==> config.mk <==
export PLATFORM = asap7
export DESIGN_NAME = parity_stream_unit
export DESIGN_NICKNAME = d
export VERILOG_FILES = /design/src/rtl/parity_stream_unit.sv
export SDC_FILE = /design/constraint.sdc
export NUM_CORES = 1
export LEC_CHECK = 0
export BUFFER_PORTS_ARGS = -buffer_cell BUFx2_ASAP7_75t_R
export CAP_MARGIN = 20
export CORE_MARGIN = 1
export CORE_UTILIZATION = 30
export CORNER = BC
export DETAILED_ROUTE_END_ITERATION = 8
export PLACE_DENSITY = 0.55
export REMOVE_ABC_BUFFERS = 1
export SYNTH_ARGS = -nofsm -noshare
export SYNTH_HDL_FRONTEND = slang
export SYNTH_SLANG_ARGS = --single-unit
export TNS_END_PERCENT = 50
==> constraint.sdc <==
# times in ps, capacitances in fF
create_clock -name clk_i -period 180 [get_ports clk_i]
set_input_delay 9 -clock clk_i [delete_from_list [all_inputs] [get_ports clk_i]]
set_output_delay 9 -clock clk_i [all_outputs]
set_load 3 [all_outputs]
==> src/rtl/parity_stream_unit.sv <==
// Handshaked parity generator/checker that folds a wide word CHUNK_W bits per cycle.
// One word in flight at a time; results held until the consumer accepts them.
module parity_stream_unit #(
   parameter int unsigned DATA_W  = 64,
   parameter int unsigned CHUNK_W = 16,
   parameter int unsigned CNT_W   = 8
) (
   input  logic              clk_i,
   input  logic              rst_ni,
   input  logic              valid_i,
   output logic              ready_o,
   input  logic [DATA_W-1:0] data_i,
   input  logic              parity_i,
   input  logic              odd_i,
   input  logic              check_i,
   output logic              valid_o,
   input  logic              ready_i,
   output logic              parity_o,
   output logic              error_o,
   output logic [CNT_W-1:0]  err_cnt_o,
   input  logic              clr_cnt_i,
   output logic              busy_o
);

   localparam int unsigned NBEATS = DATA_W / CHUNK_W;
   localparam int unsigned BEAT_W = (NBEATS > 1) ? $clog2(NBEATS) : 1;
   localparam logic [BEAT_W-1:0] LAST_BEAT = BEAT_W'(NBEATS - 1);

   if ((DATA_W % CHUNK_W) != 0) begin : g_width_check
      $error("parity_stream_unit: DATA_W must be a multiple of CHUNK_W");
   end

   typedef enum logic [1:0] {StIdle, StAccum, StDone} state_e;

   state_e              state_q;
   logic [DATA_W-1:0]   data_q;
   logic [BEAT_W-1:0]   beat_q;
   logic                acc_q;
   logic                parity_in_q;
   logic                odd_q;
   logic                check_q;
   logic                ready_q;
   logic                valid_q;
   logic                parity_q;
   logic                error_q;
   logic [CNT_W-1:0]    err_cnt_q;

   logic                fold_bit;
   logic                acc_next;
   logic                par_next;
   logic [DATA_W-1:0]   data_shift;

   // The captured word is shifted down so the active chunk is always the low slice.
   assign fold_bit = ^data_q[CHUNK_W-1:0];
   assign acc_next = acc_q ^ fold_bit;
   assign par_next = acc_next ^ odd_q;

   if (NBEATS > 1) begin : g_shift
      assign data_shift = {{CHUNK_W{1'b0}}, data_q[DATA_W-1:CHUNK_W]};
   end else begin : g_no_shift
      assign data_shift = '0;
   end

   always_ff @(posedge clk_i or negedge rst_ni) begin
      if (!rst_ni) begin
         state_q     <= StIdle;
         data_q      <= '0;
         beat_q      <= '0;
         acc_q       <= 1'b0;
         parity_in_q <= 1'b0;
         odd_q       <= 1'b0;
         check_q     <= 1'b0;
         ready_q     <= 1'b0;
         valid_q     <= 1'b0;
         parity_q    <= 1'b0;
         error_q     <= 1'b0;
      end else begin
         unique case (state_q)
            StIdle: begin
               ready_q <= 1'b1;
               if (valid_i && ready_q) begin
                  data_q      <= data_i;
                  parity_in_q <= parity_i;
                  odd_q       <= odd_i;
                  check_q     <= check_i;
                  acc_q       <= 1'b0;
                  beat_q      <= '0;
                  ready_q     <= 1'b0;
                  state_q     <= StAccum;
               end
            end
            StAccum: begin
               acc_q  <= acc_next;
               data_q <= data_shift;
               beat_q <= beat_q + BEAT_W'(1);
               if (beat_q == LAST_BEAT) begin
                  parity_q <= par_next;
                  error_q  <= check_q & (par_next != parity_in_q);
                  valid_q  <= 1'b1;
                  state_q  <= StDone;
               end
            end
            StDone: begin
               if (ready_i) begin
                  valid_q  <= 1'b0;
                  parity_q <= 1'b0;
                  error_q  <= 1'b0;
                  ready_q  <= 1'b1;
                  state_q  <= StIdle;
               end
            end
            default: begin
               state_q <= StIdle;
            end
         endcase
      end
   end

   // Clear wins over an increment landing on the same edge.
   always_ff @(posedge clk_i or negedge rst_ni) begin
      if (!rst_ni) begin
         err_cnt_q <= '0;
      end else if (clr_cnt_i) begin
         err_cnt_q <= '0;
      end else if ((state_q == StDone) && ready_i && error_q && (err_cnt_q != '1)) begin
         err_cnt_q <= err_cnt_q + CNT_W'(1);
      end
   end

   assign ready_o   = ready_q;
   assign valid_o   = valid_q;
   assign parity_o  = parity_q;
   assign error_o   = error_q;
   assign err_cnt_o = err_cnt_q;
   assign busy_o    = (state_q != StIdle);

endmodule

==> impl_metrics.csv, run 1 <==
group,metric,value,unit
status,run_status,"finished with violations",
status,violations,"negative hold slack, negative setup slack",
setup_path,worstPathRequired,214,ps
pwr,peakVddDrop,18100,uV
detailed_routing,firstDrtPassIters,3,
yosys,synth_area_per_cell,0.162,um2
floorplan,rows,52,
yosys,synth-compound-area-share,25.3,%
global_route,grt_pass1_wl,2130,um
clocking,cts-buffers-inserted,9,
clocking,max-clock-path-buffers,2,
placement,dpl.hpwl,915,um
floorplan,io_pins,85,
sta,slew_headroom,85.4,%
placement,post-place-ws,-9.23,ps
yosys,seq_area_frac_synth,51.6,%
layout,syn2layout_area_growth,51.0,%
setup_path,reg2reg_slack,-14,ps
setup_path,worst_path_max_delay_cell,"DFFASRHQNx1",
floorplan,die_x,16.3,um
setup_path,cp.arrival,228,ps
sta,fin_crit_sh,108,%
yosys,synth_comb_area_leader,"compound AO/OA/AOI/OAI gates",
setup_path,start_kind,"flop",
setup_path,crit_chain,"XOR2x2 > XNOR2x2 > XNOR2x2 > XNOR2x2 > XNOR2x1 > AO32x1",
placement,port_buffers,84,
global_route,grt_overflow,0,
setup_path,crit_top_cell,"XNOR2x2",
yosys,synth_cells,381,
clocking,path_clk_slew,18,ps
clocking,cts_sinks,84,
sta,hold_viol_final,1,
sta,min_period,194,ps
sta,fmax,5.16,GHz
setup_path,r2r_start,"data_q[0]",
detailed_routing,wire_per_inst,1.57,um
detailed_routing,wl_m3,665,um
yosys,yosys_register_bits,84,
setup_path,path_buf_inv,0,
detailed_routing,wl_m4,93,um
sta,fin_hold_ws,-1.56,ps
sta,skew,2.83,ps
clocking,clock-root-buffer,"BUFx4",
clocking,cts_tree,"done",
sta,worst_pin_slew,46.7,ps
setup_path,path_max_fanout,3,
layout,drive_gt1_share,52.1,%
setup_path,crit_family,"XOR/XNOR gates",
detailed_routing,totalWireLength,1350,um
sta,rsz0062_at_grt,"yes",
sta,report.final.slew_viol_count,0,
yosys,synth_fa_ha_area_share,0,%
detailed_routing,detail-route-antenna-nets,0,
detailed_routing,drtIter0Drc,86,
global_route,grt_max_degree,31,
layout,antennaDiodeCount,0,
yosys,synth_xor_area_share,5.84,%
min_path,hold_path.class,"in -> async",
global_route,grt_usage,6.18,%
detailed_routing,via_count,4897,
layout,layout.nets,821,
sta,setup_violations,3,
placement,gp_congestion,0.536,
yosys,synth_simple_gate_area_share,11.6,%
pwr,p_leak,46.9,nW
setup_path,worstReg2RegEnd,"error_o",
clocking,clk_latency,47,ps
global_route,grt_pass1_vias,4773,
floorplan,dieHeight,16.3,um
detailed_routing,m2_length,533,um
detailed_routing,drcViolationCount,0,
floorplan,die_area,267,um2
detailed_routing,vias_per_cell,5.71,
job,drv_cap,0,
setup_path,rr_worst_depth,6,
floorplan,core,201,um2
setup_path,cp_slowest_stage_delay,46,ps
sta,final.setup.worst_slack,-14.0,ps
pwr,design_power_total,5.24,mW
yosys,ys_warn_count,1,
floorplan,initial_core_util,30.7,%
clocking,h-tree-depth,3,
yosys,syn_area,61.7,um2
setup_path,critPathKind,"reg -> reg",
pwr,power_density,56300,nW/um2
yosys,netlist-cell-type-count,27,
sta,setup_tns,-36.5,ps
setup_path,crit_path_end_kind,"flop",
[timing repair]
item / 4_1_cts / 5_1_grt
resized for setup: 1 / 19
endpoints found under the hold margin: 144 / 13
pin swaps: 4 / 6
gates cloned: 0 / 5
setup buffers: 2 / 1
hold buffers: 140 / 13
setup endpoints to repair: 9 / 54
[registers in the layout, indices dropped and copies added (netlist names)]
register     cells
acc_q            1
beat_q           2
check_q          1
data_q          64
err_cnt_o        8
error_o          1
odd_q            1
parity_in_q      1
parity_o         1
ready_o          1
state_q          2
valid_o          1
[cell usage after synthesis, drive strengths merged]
cell       count  area, um2
AND2           3      0.262
AND3           5      0.437
AND4           1      0.102
AO21           7      0.612
AO22          17       2.23
AO32           1      0.117
AOI21         50       5.83
AOI211         1      0.175
BUF           25       1.87
DFFASRHQN     84       31.8
INV           35       1.55
NAND2         56       4.90
NOR2           6      0.525
OA21           4      0.408
OA211         49       5.72
OAI21          3      0.350
OAI22          1      0.146
OR2            2      0.175
OR3            4      0.350
OR4            3      0.306
OR5            1      0.117
TIEHI          1     0.0437
XNOR2         20       3.28
XOR2           2      0.321
[power by group]
part           internal [mW]  total, mW  switching, mW
clock                  0.206      0.435          0.229
sequential              1.19       1.42          0.235
combinational           1.93       3.39           1.46
total                   3.32       5.24           1.92
[worst max path at each step]
stage                     from  endpoint  slack (ps)  cells past startpoint
finish               data_q[0]   error_o         -14                      6
global route         data_q[0]   error_o         -16                      6
CTS                      acc_q   error_o         -12                      6
detailed placement   data_q[0]   error_o          -9                      6
global placement     data_q[0]   error_o          -8                      6
floorplan           state_q[1]   error_o        -223                      4
[cells in the final DEF, fill, tap and decap left out]
cell / instances
NAND2x1: 54
BUFx12f: 8
OAI21x1: 3
OA211x2: 49
NAND2x2: 2
INVx2: 1
OR4x1: 3
AO21x1: 7
OAI22x1: 1
AO22x1: 17
OR5x1: 1
BUFx12: 1
DFFASRHQNx1: 84
AOI211x1: 1
XOR2x2: 2
XNOR2x2: 15
AND2x4: 1
AO32x1: 1
INVx3: 1
OR2x2: 2
XNOR2x1: 5
NOR2x1: 6
OR3x1: 4
BUFx6f: 12
BUFx4: 12
AOI21x1: 50
BUFx2: 240
BUFx3: 39
OA21x2: 4
BUFx8: 1
AND2x2: 2
AND4x1: 1
AND3x1: 5
TIEHIx1: 84
INVx1: 34
[worst reg2reg max path: stages (launching register included)]
cell         delay [ps]
DFFASRHQNx1          46
XOR2x2               28
XNOR2x2              21
XNOR2x2              28
XNOR2x2              23
XNOR2x1              16
AO32x1               19
[kinds of logic after synthesis]
group                  after synthesis
buffers and inverters               60
AO/OA/AOI/OAI                      133
XOR/XNOR                            22
AND/OR/NAND/NOR                     81
other                                1
flip-flops                          84
[layout make-up]
| class | instances | area, um2 |
|---|---|---|
| inverters | 35 | 1.55 |
| repair buffers | 299 | 24.8 |
| clock inverters | 1 | 0.0729 |
| well taps | 104 | 3.03 |
| tie cells | 84 | 3.67 |
| fillers | 1058 | 108 |
| clock buffers | 14 | 1.55 |
| flip-flops and latches | 84 | 31.8 |
| multi-input cells | 236 | 26.5 |
[per-layer routing]
| metal | vias to the layer above | share of wire [%] | global-route usage (%) |
|---|---|---|---|
| M7 | - | 0 | 0 |
| M6 | 0 | 0 | 0 |
| M5 | 0 | 4.2 | 2.52 |
| M4 | 56 | 6.9 | 1.78 |
| M3 | 188 | 49 | 12.6 |
| M2 | 2701 | 40 | 13.3 |
| M1 | 1952 | - | - |
[stage by stage]
stage                     util, %  cell area [um2]  hold slack (ps)  std cells
after floorplan                 -             63.4            -7.90        439
after global placement       39.0             78.3             15.4        681
after detailed placement     39.0             78.3             16.3        681
after CTS                    45.0             90.3            -7.46        838
after global routing         46.3             93.1            -1.80        857
final                        46.3             93.1            -1.56        857
(Power assumes the default switching activity.)
==> run 2: changes to the inputs <==
--- a/config.mk
+++ b/config.mk
@@ -11,8 +11,9 @@
 export CORE_UTILIZATION = 30
 export CORNER = BC
 export DETAILED_ROUTE_END_ITERATION = 8
+export GPL_TIMING_DRIVEN = 0
 export PLACE_DENSITY = 0.55
-export REMOVE_ABC_BUFFERS = 1
+export SETUP_SLACK_MARGIN = 15.0
 export SYNTH_ARGS = -nofsm -noshare
 export SYNTH_HDL_FRONTEND = slang
 export SYNTH_SLANG_ARGS = --single-unit
==> impl_metrics.csv, run 2 (synthesized netlist as in run 1, its figures left out) <==
group,metric,value,unit
floorplan,die_x,16.3,um
pwr,p_int,3.48,mW
status,violations,"negative setup slack",
layout,layout_commonest_cell,"BUFx2",
layout,utilization,47.8,%
sta,final.setup.worst_slack,-18.3,ps
sta,hold_viol_final,0,
pwr,power_frac_comb,64.9,%
layout,syn2layout_area_growth,55.6,%
sta,report.final.slew_viol_count,0,
sta,rsz0062_at_grt,"yes",
sta,setup_violations,35,
placement,dpl.hpwl,1080,um
status,run_status,"finished with violations",
pwr,peakVddDrop,13700,uV
detailed_routing,via_count,5221,
setup_path,cp.arrival,234,ps
clocking,clock-root-buffer,"BUFx4",
min_path,hp-start,"data_i[20]",
pwr,design_power_total,5.54,mW
pwr,pwr-share-seq,26.0,%
detailed_routing,drcViolationCount,0,
setup_path,crit_chain,"XOR2x2 > XNOR2x2 > XNOR2x2 > XNOR2x2 > XNOR2x1 > AO32x1",
pwr,p_sw,2.06,mW
detailed_routing,drtIter0Drc,84,
placement,gp_congestion,0.542,
sta,fmax,5.04,GHz
min_path,hold_path.class,"in -> reg",
clocking,cts_sinks,84,
layout,fill_cells,1086,
setup_path,path_max_fanout,3,
sta,min_period,198,ps
clocking,cts-buffers-inserted,9,
global_route,grt_overflow,0,
detailed_routing,vias_per_cell,5.96,
floorplan,initial_core_util,30.7,%
global_route,grt_pass1_wl,2450,um
layout,drive_gt1_share,54.3,%
detailed_routing,firstDrtPassIters,3,
setup_path,crit_path_end_kind,"flop",
setup_path,startpoint,"acc_q",
setup_path,crit_top_cell,"XNOR2x2",
sta,fin_crit_sh,110,%
pwr,switching_share,37.2,%
layout,top_register,"data_q",
clocking,max-clock-path-buffers,2,
floorplan,rows,52,
pwr,p_leak,49.6,nW
sta,slew_headroom,81.2,%
detailed_routing,totalWireLength,1570,um
global_route,grt_usage,7.32,%
layout,largest_reg_flops,64,
clocking,h-tree-depth,3,
placement,postPlaceCellArea,75.3,um2
detailed_routing,detail-route-antenna-nets,0,
setup_path,cp_slowest_stage_delay,47,ps
placement,post-place-ws,-33.0,ps
detailed_routing,wire_per_inst,1.79,um
layout,antennaDiodeCount,0,
setup_path,worstPathRequired,215,ps
clocking,clk_latency,49,ps
floorplan,io_pins,85,
layout,regArea,31.8,um2
sta,worst_pin_slew,60.2,ps
setup_path,start_kind,"flop",
floorplan,core,201,um2
sta,skew,3.32,ps
setup_path,r2r_start,"acc_q",
placement,place_inst,654,
placement,port_buffers,84,
clocking,cts_tree,"done",
floorplan,die_area,267,um2
setup_path,worst_path_max_delay_cell,"DFFASRHQNx1",
layout,fin_area,96.0,um2
clocking,path_clk_slew,22,ps
layout,final_cell_mix,"BUFx2 (249), DFFASRHQNx1 (84), TIEHIx1 (84), AOI21x1 (50)",
global_route,grt_max_degree,37,
layout,multi_input_area,27.0,um2
job,drv_cap,0,
setup_path,critPathKind,"reg -> reg",
layout,layout.nets,839,
layout,layoutNonFillerInstCount,876,
pwr,power_density,57800,nW/um2
global_route,grt_pass1_vias,5026,
pwr,clkPwrFrac,9.1,%
floorplan,dieHeight,16.3,um
run 2: changes by cell type in the layout (fill, tap and decap cells not counted), sizes merged:
cell,delta
INV,+3
BUF,+15
NAND2,+1
run 2: cell type report:
class | count | area share (%)
Buffer | 25 | 3.65
Clock buffer | 12 | 1.69
Clock inverter | 4 | 0.349
Inverter | 35 | 1.61
Multi-Input combinational cell | 237 | 28.2
Sequential cell | 84 | 33.2
Tap cell | 104 | 3.16
Tie cell | 84 | 3.83
Timing Repair Buffer | 291 | 24.4
run 2: repair_timing:
item,CTS,global route
hold buffers,142,22
endpoints found under the setup margin,77,79
gates resized for setup,62,30
setup buffers,23,10
gates cloned,8,1
pin swaps,43,35
hold endpoints to repair,127,22
run 2: per-stage QoR:
stage,hold slack (ps),setup TNS (ps)
global placement,20.4,-769
detailed placement,15.5,-852
global route,0.627,-327
CTS,-11.6,-109
finish,1.40,-219
floorplan,-7.90,-103
run 2: metal layers:
metal / up-vias / GRT usage (%) / wire length [um]
M2: 2913 / 16.1 / 602
M6: 0 / 0 / 0
M1: 1989 / - / -
M3: 247 / 15.2 / 804
M5: 0 / 2.89 / 71
M4: 72 / 1.50 / 93
M7: - / 0 / 0
run 2: power by group through the flow:
stage / registers [mW] / logic, mW / clock network (mW)
global route: 1.46 / 3.73 / 0.533
finish: 1.44 / 3.60 / 0.505
CTS: 1.44 / 3.40 / 0.510
detailed placement: 1.47 / 2.85 / 0
global placement: 1.47 / 2.81 / 0
floorplan: 1.43 / 2.52 / 0
run 2: path summary, 6_finish.rpt:
path	end	slack [ps]	depth (start not counted)
hold reg to reg	valid_o	38	1
setup reg to reg	error_o	-18	6
max in group asynchronous	data_q[12]	128	6
hold / removal	data_q[20]	1	5
min in group asynchronous	err_cnt_o[2]	2	5
setup / recovery	error_o	-18	6
run 2: worst max-delay path: cells and delay by family (launching register included):
kind                      cells  cell delay [ps]
xor gates and xnor gates      5              117
AOI/OAI and AO/OA             1               19
DFF                           1               47
==> run 3: changes to the inputs <==
--- a/config.mk
+++ b/config.mk
@@ -5,6 +5,7 @@
 export SDC_FILE = /design/constraint.sdc
 export NUM_CORES = 1
 export LEC_CHECK = 0
+export ABC_CLOCK_PERIOD_IN_PS = 190
 export BUFFER_PORTS_ARGS = -buffer_cell BUFx2_ASAP7_75t_R
 export CAP_MARGIN = 20
 export CORE_MARGIN = 1
@@ -12,7 +13,7 @@
 export CORNER = BC
 export DETAILED_ROUTE_END_ITERATION = 8
 export GPL_TIMING_DRIVEN = 0
-export PLACE_DENSITY = 0.55
+export PLACE_DENSITY = 0.53
 export SETUP_SLACK_MARGIN = 15.0
 export SYNTH_ARGS = -nofsm -noshare
 export SYNTH_HDL_FRONTEND = slang
==> constraint.sdc (replaced) <==
# times in ps, capacitances in fF
create_clock -name clk_i -period 190 [get_ports clk_i]
set_input_delay 9.5 -clock clk_i [delete_from_list [all_inputs] [get_ports clk_i]]
set_output_delay 9.5 -clock clk_i [all_outputs]
set_load 3 [all_outputs]
==> impl_metrics.csv, run 3 (synthesized netlist as in run 1, its figures left out) <==
group,metric,value,unit
detailed_routing,drcViolationCount,0,
min_path,hold_path.class,"in -> reg",
setup_path,rr_worst_depth,6,
detailed_routing,drtIter0Drc,147,
detailed_routing,totalWireLength,1540,um
sta,slew_headroom,84.3,%
clocking,cts_sinks,84,
clocking,h-tree-depth,3,
detailed_routing,vias_per_cell,5.90,
floorplan,die_x,16.3,um
sta,setup_violations,3,
setup_path,reg2reg_slack,-7,ps
placement,gp_congestion,0.541,
pwr,peakVddDrop,12900,uV
global_route,grt_max_degree,39,
floorplan,dieHeight,16.3,um
layout,final_cell_mix,"BUFx2 (243), DFFASRHQNx1 (84), TIEHIx1 (84), NAND2x1 (56), AOI21x1 (50)",
sta,final.setup.worst_slack,-7.38,ps
sta,min_period,197,ps
sta,report.final.slew_viol_count,0,
detailed_routing,via_count,5059,
global_route,grt_pass1_vias,4937,
layout,drive_gt1_share,52.1,%
pwr,switching_share,37.9,%
floorplan,io_pins,85,
floorplan,core,201,um2
clocking,clock-root-buffer,"BUFx4",
status,run_status,"finished with violations",
sta,fin_crit_sh,104,%
clocking,max-clock-path-buffers,2,
clocking,clk_latency,48,ps
layout,layout_commonest_cell,"BUFx2",
clocking,cts-buffers-inserted,9,
detailed_routing,detail-route-antenna-nets,0,
setup_path,r2r_start,"acc_q",
placement,postPlaceCellArea,75.3,um2
clocking,cts_tree,"done",
sta,skew,3.21,ps
setup_path,path_max_fanout,3,
setup_path,crit_path_end_kind,"flop",
setup_path,start_kind,"flop",
sta,worst_pin_slew,50.4,ps
layout,layout.nets,821,
layout,top_register,"data_q",
min_path,min_to,"data_q[6]",
detailed_routing,firstDrtPassIters,4,
pwr,p_leak,46.7,nW
status,violations,"negative setup slack",
placement,dpl.hpwl,1090,um
global_route,grt_usage,7.05,%
pwr,pwr-share-seq,27.0,%
pwr,design_power_total,5.04,mW
setup_path,worstPathRequired,225,ps
setup_path,worstReg2RegEnd,"error_o",
global_route,grt_overflow,0,
job,drv_cap,0,
sta,fmax,5.07,GHz
floorplan,initial_core_util,30.7,%
sta,hold_viol_final,0,
floorplan,rows,52,
layout,antennaDiodeCount,0,
clocking,path_clk_slew,20,ps
floorplan,die_area,267,um2
pwr,power_density,54100,nW/um2
layout,fin_area,93.2,um2
placement,port_buffers,84,
min_path,hp-start,"data_i[6]",
layout,syn2layout_area_growth,51.1,%
layout,largest_reg_flops,64,
pwr,p_int,3.13,mW
min_path,whs_path_depth,5,
sta,rsz0062_at_grt,"yes",
pwr,clkPwrFrac,8.5,%
setup_path,cp.arrival,232,ps
detailed_routing,wire_per_inst,1.80,um
pwr,power_frac_comb,64.4,%
global_route,grt_pass1_wl,2380,um
pwr,p_sw,1.91,mW
setup_path,critPathKind,"reg -> reg",
## run 3: changes by cell type in the layout (fill, tap and decap cells not counted), sizes merged
cell,change
BUF,-19
INV,+1
## run 3: power by group through the flow
stage | Combinational (mW) | Clock [mW] | Sequential, mW
6_report | 3.25 | 0.430 | 1.36
5_1_grt | 3.37 | 0.455 | 1.38
4_1_cts | 3.12 | 0.435 | 1.37
3_5_place_dp | 2.70 | 0 | 1.40
3_3_place_gp | 2.67 | 0 | 1.39
2_1_floorplan | 2.39 | 0 | 1.35
## run 3: how the worst max path moves through the flow
stage                          start           end  slack (ps)  cells after the start
final                          acc_q       error_o          -7                      6
after global routing       data_q[0]       error_o         -10                      6
after CTS                      acc_q       error_o          -7                      6
after detailed placement  state_q[0]  err_cnt_o[4]         -22                      6
after global placement    state_q[0]  err_cnt_o[4]         -21                      6
after floorplan           state_q[0]  err_cnt_o[4]         -10                      6
## run 3: timing repair
action                                  CTS  global route
resized for setup                        51            16
endpoints found under the setup margin   57            57
setup buffers                            21             8
hold buffers                            140            11
pin swaps                                31            13
gates cloned                              3             5
hold endpoints to repair                123            11
## run 3: area by class of cell
type                       count  area [um2]
tie                           84        3.67
inverter                      35        1.55
buffer                        25        3.03
multi-input combinational    237        26.6
fill                        1065         108
clock inverter                 5       0.408
timing repair buffer         273        21.7
sequential                    84        31.8
clock buffer                  11        1.33
tap                          104        3.03
## run 3: routing by layer
layer	track usage, %	routed length [um]
M3	14.4	783
M6	0	0
M4	1.41	78
M5	2.83	68
M2	15.7	611
M7	0	0
## run 3: stage by stage
stage,hold slack (ps),utilization (%),TNS (ps),std cells,worst slack [ps]
CTS,0.0649,45.2,-14.1,834,-6.69
detailed placement,16.6,37.5,-336,654,-22.2
floorplan,-7.40,-,-16.5,464,-10.3
finish,1.07,46.4,-14.7,858,-7.38
global placement,20.9,37.2,-308,652,-20.9
global route,0.0403,46.4,-34.0,858,-10.4
## run 3: worst max-delay path: stages (launching register included)
cell and delay, ps:
DFFASRHQNx1 47, XOR2x2 28, XNOR2x2 21, XNOR2x2 29, XNOR2x2 24, XNOR2x1 15
AO32x1 18
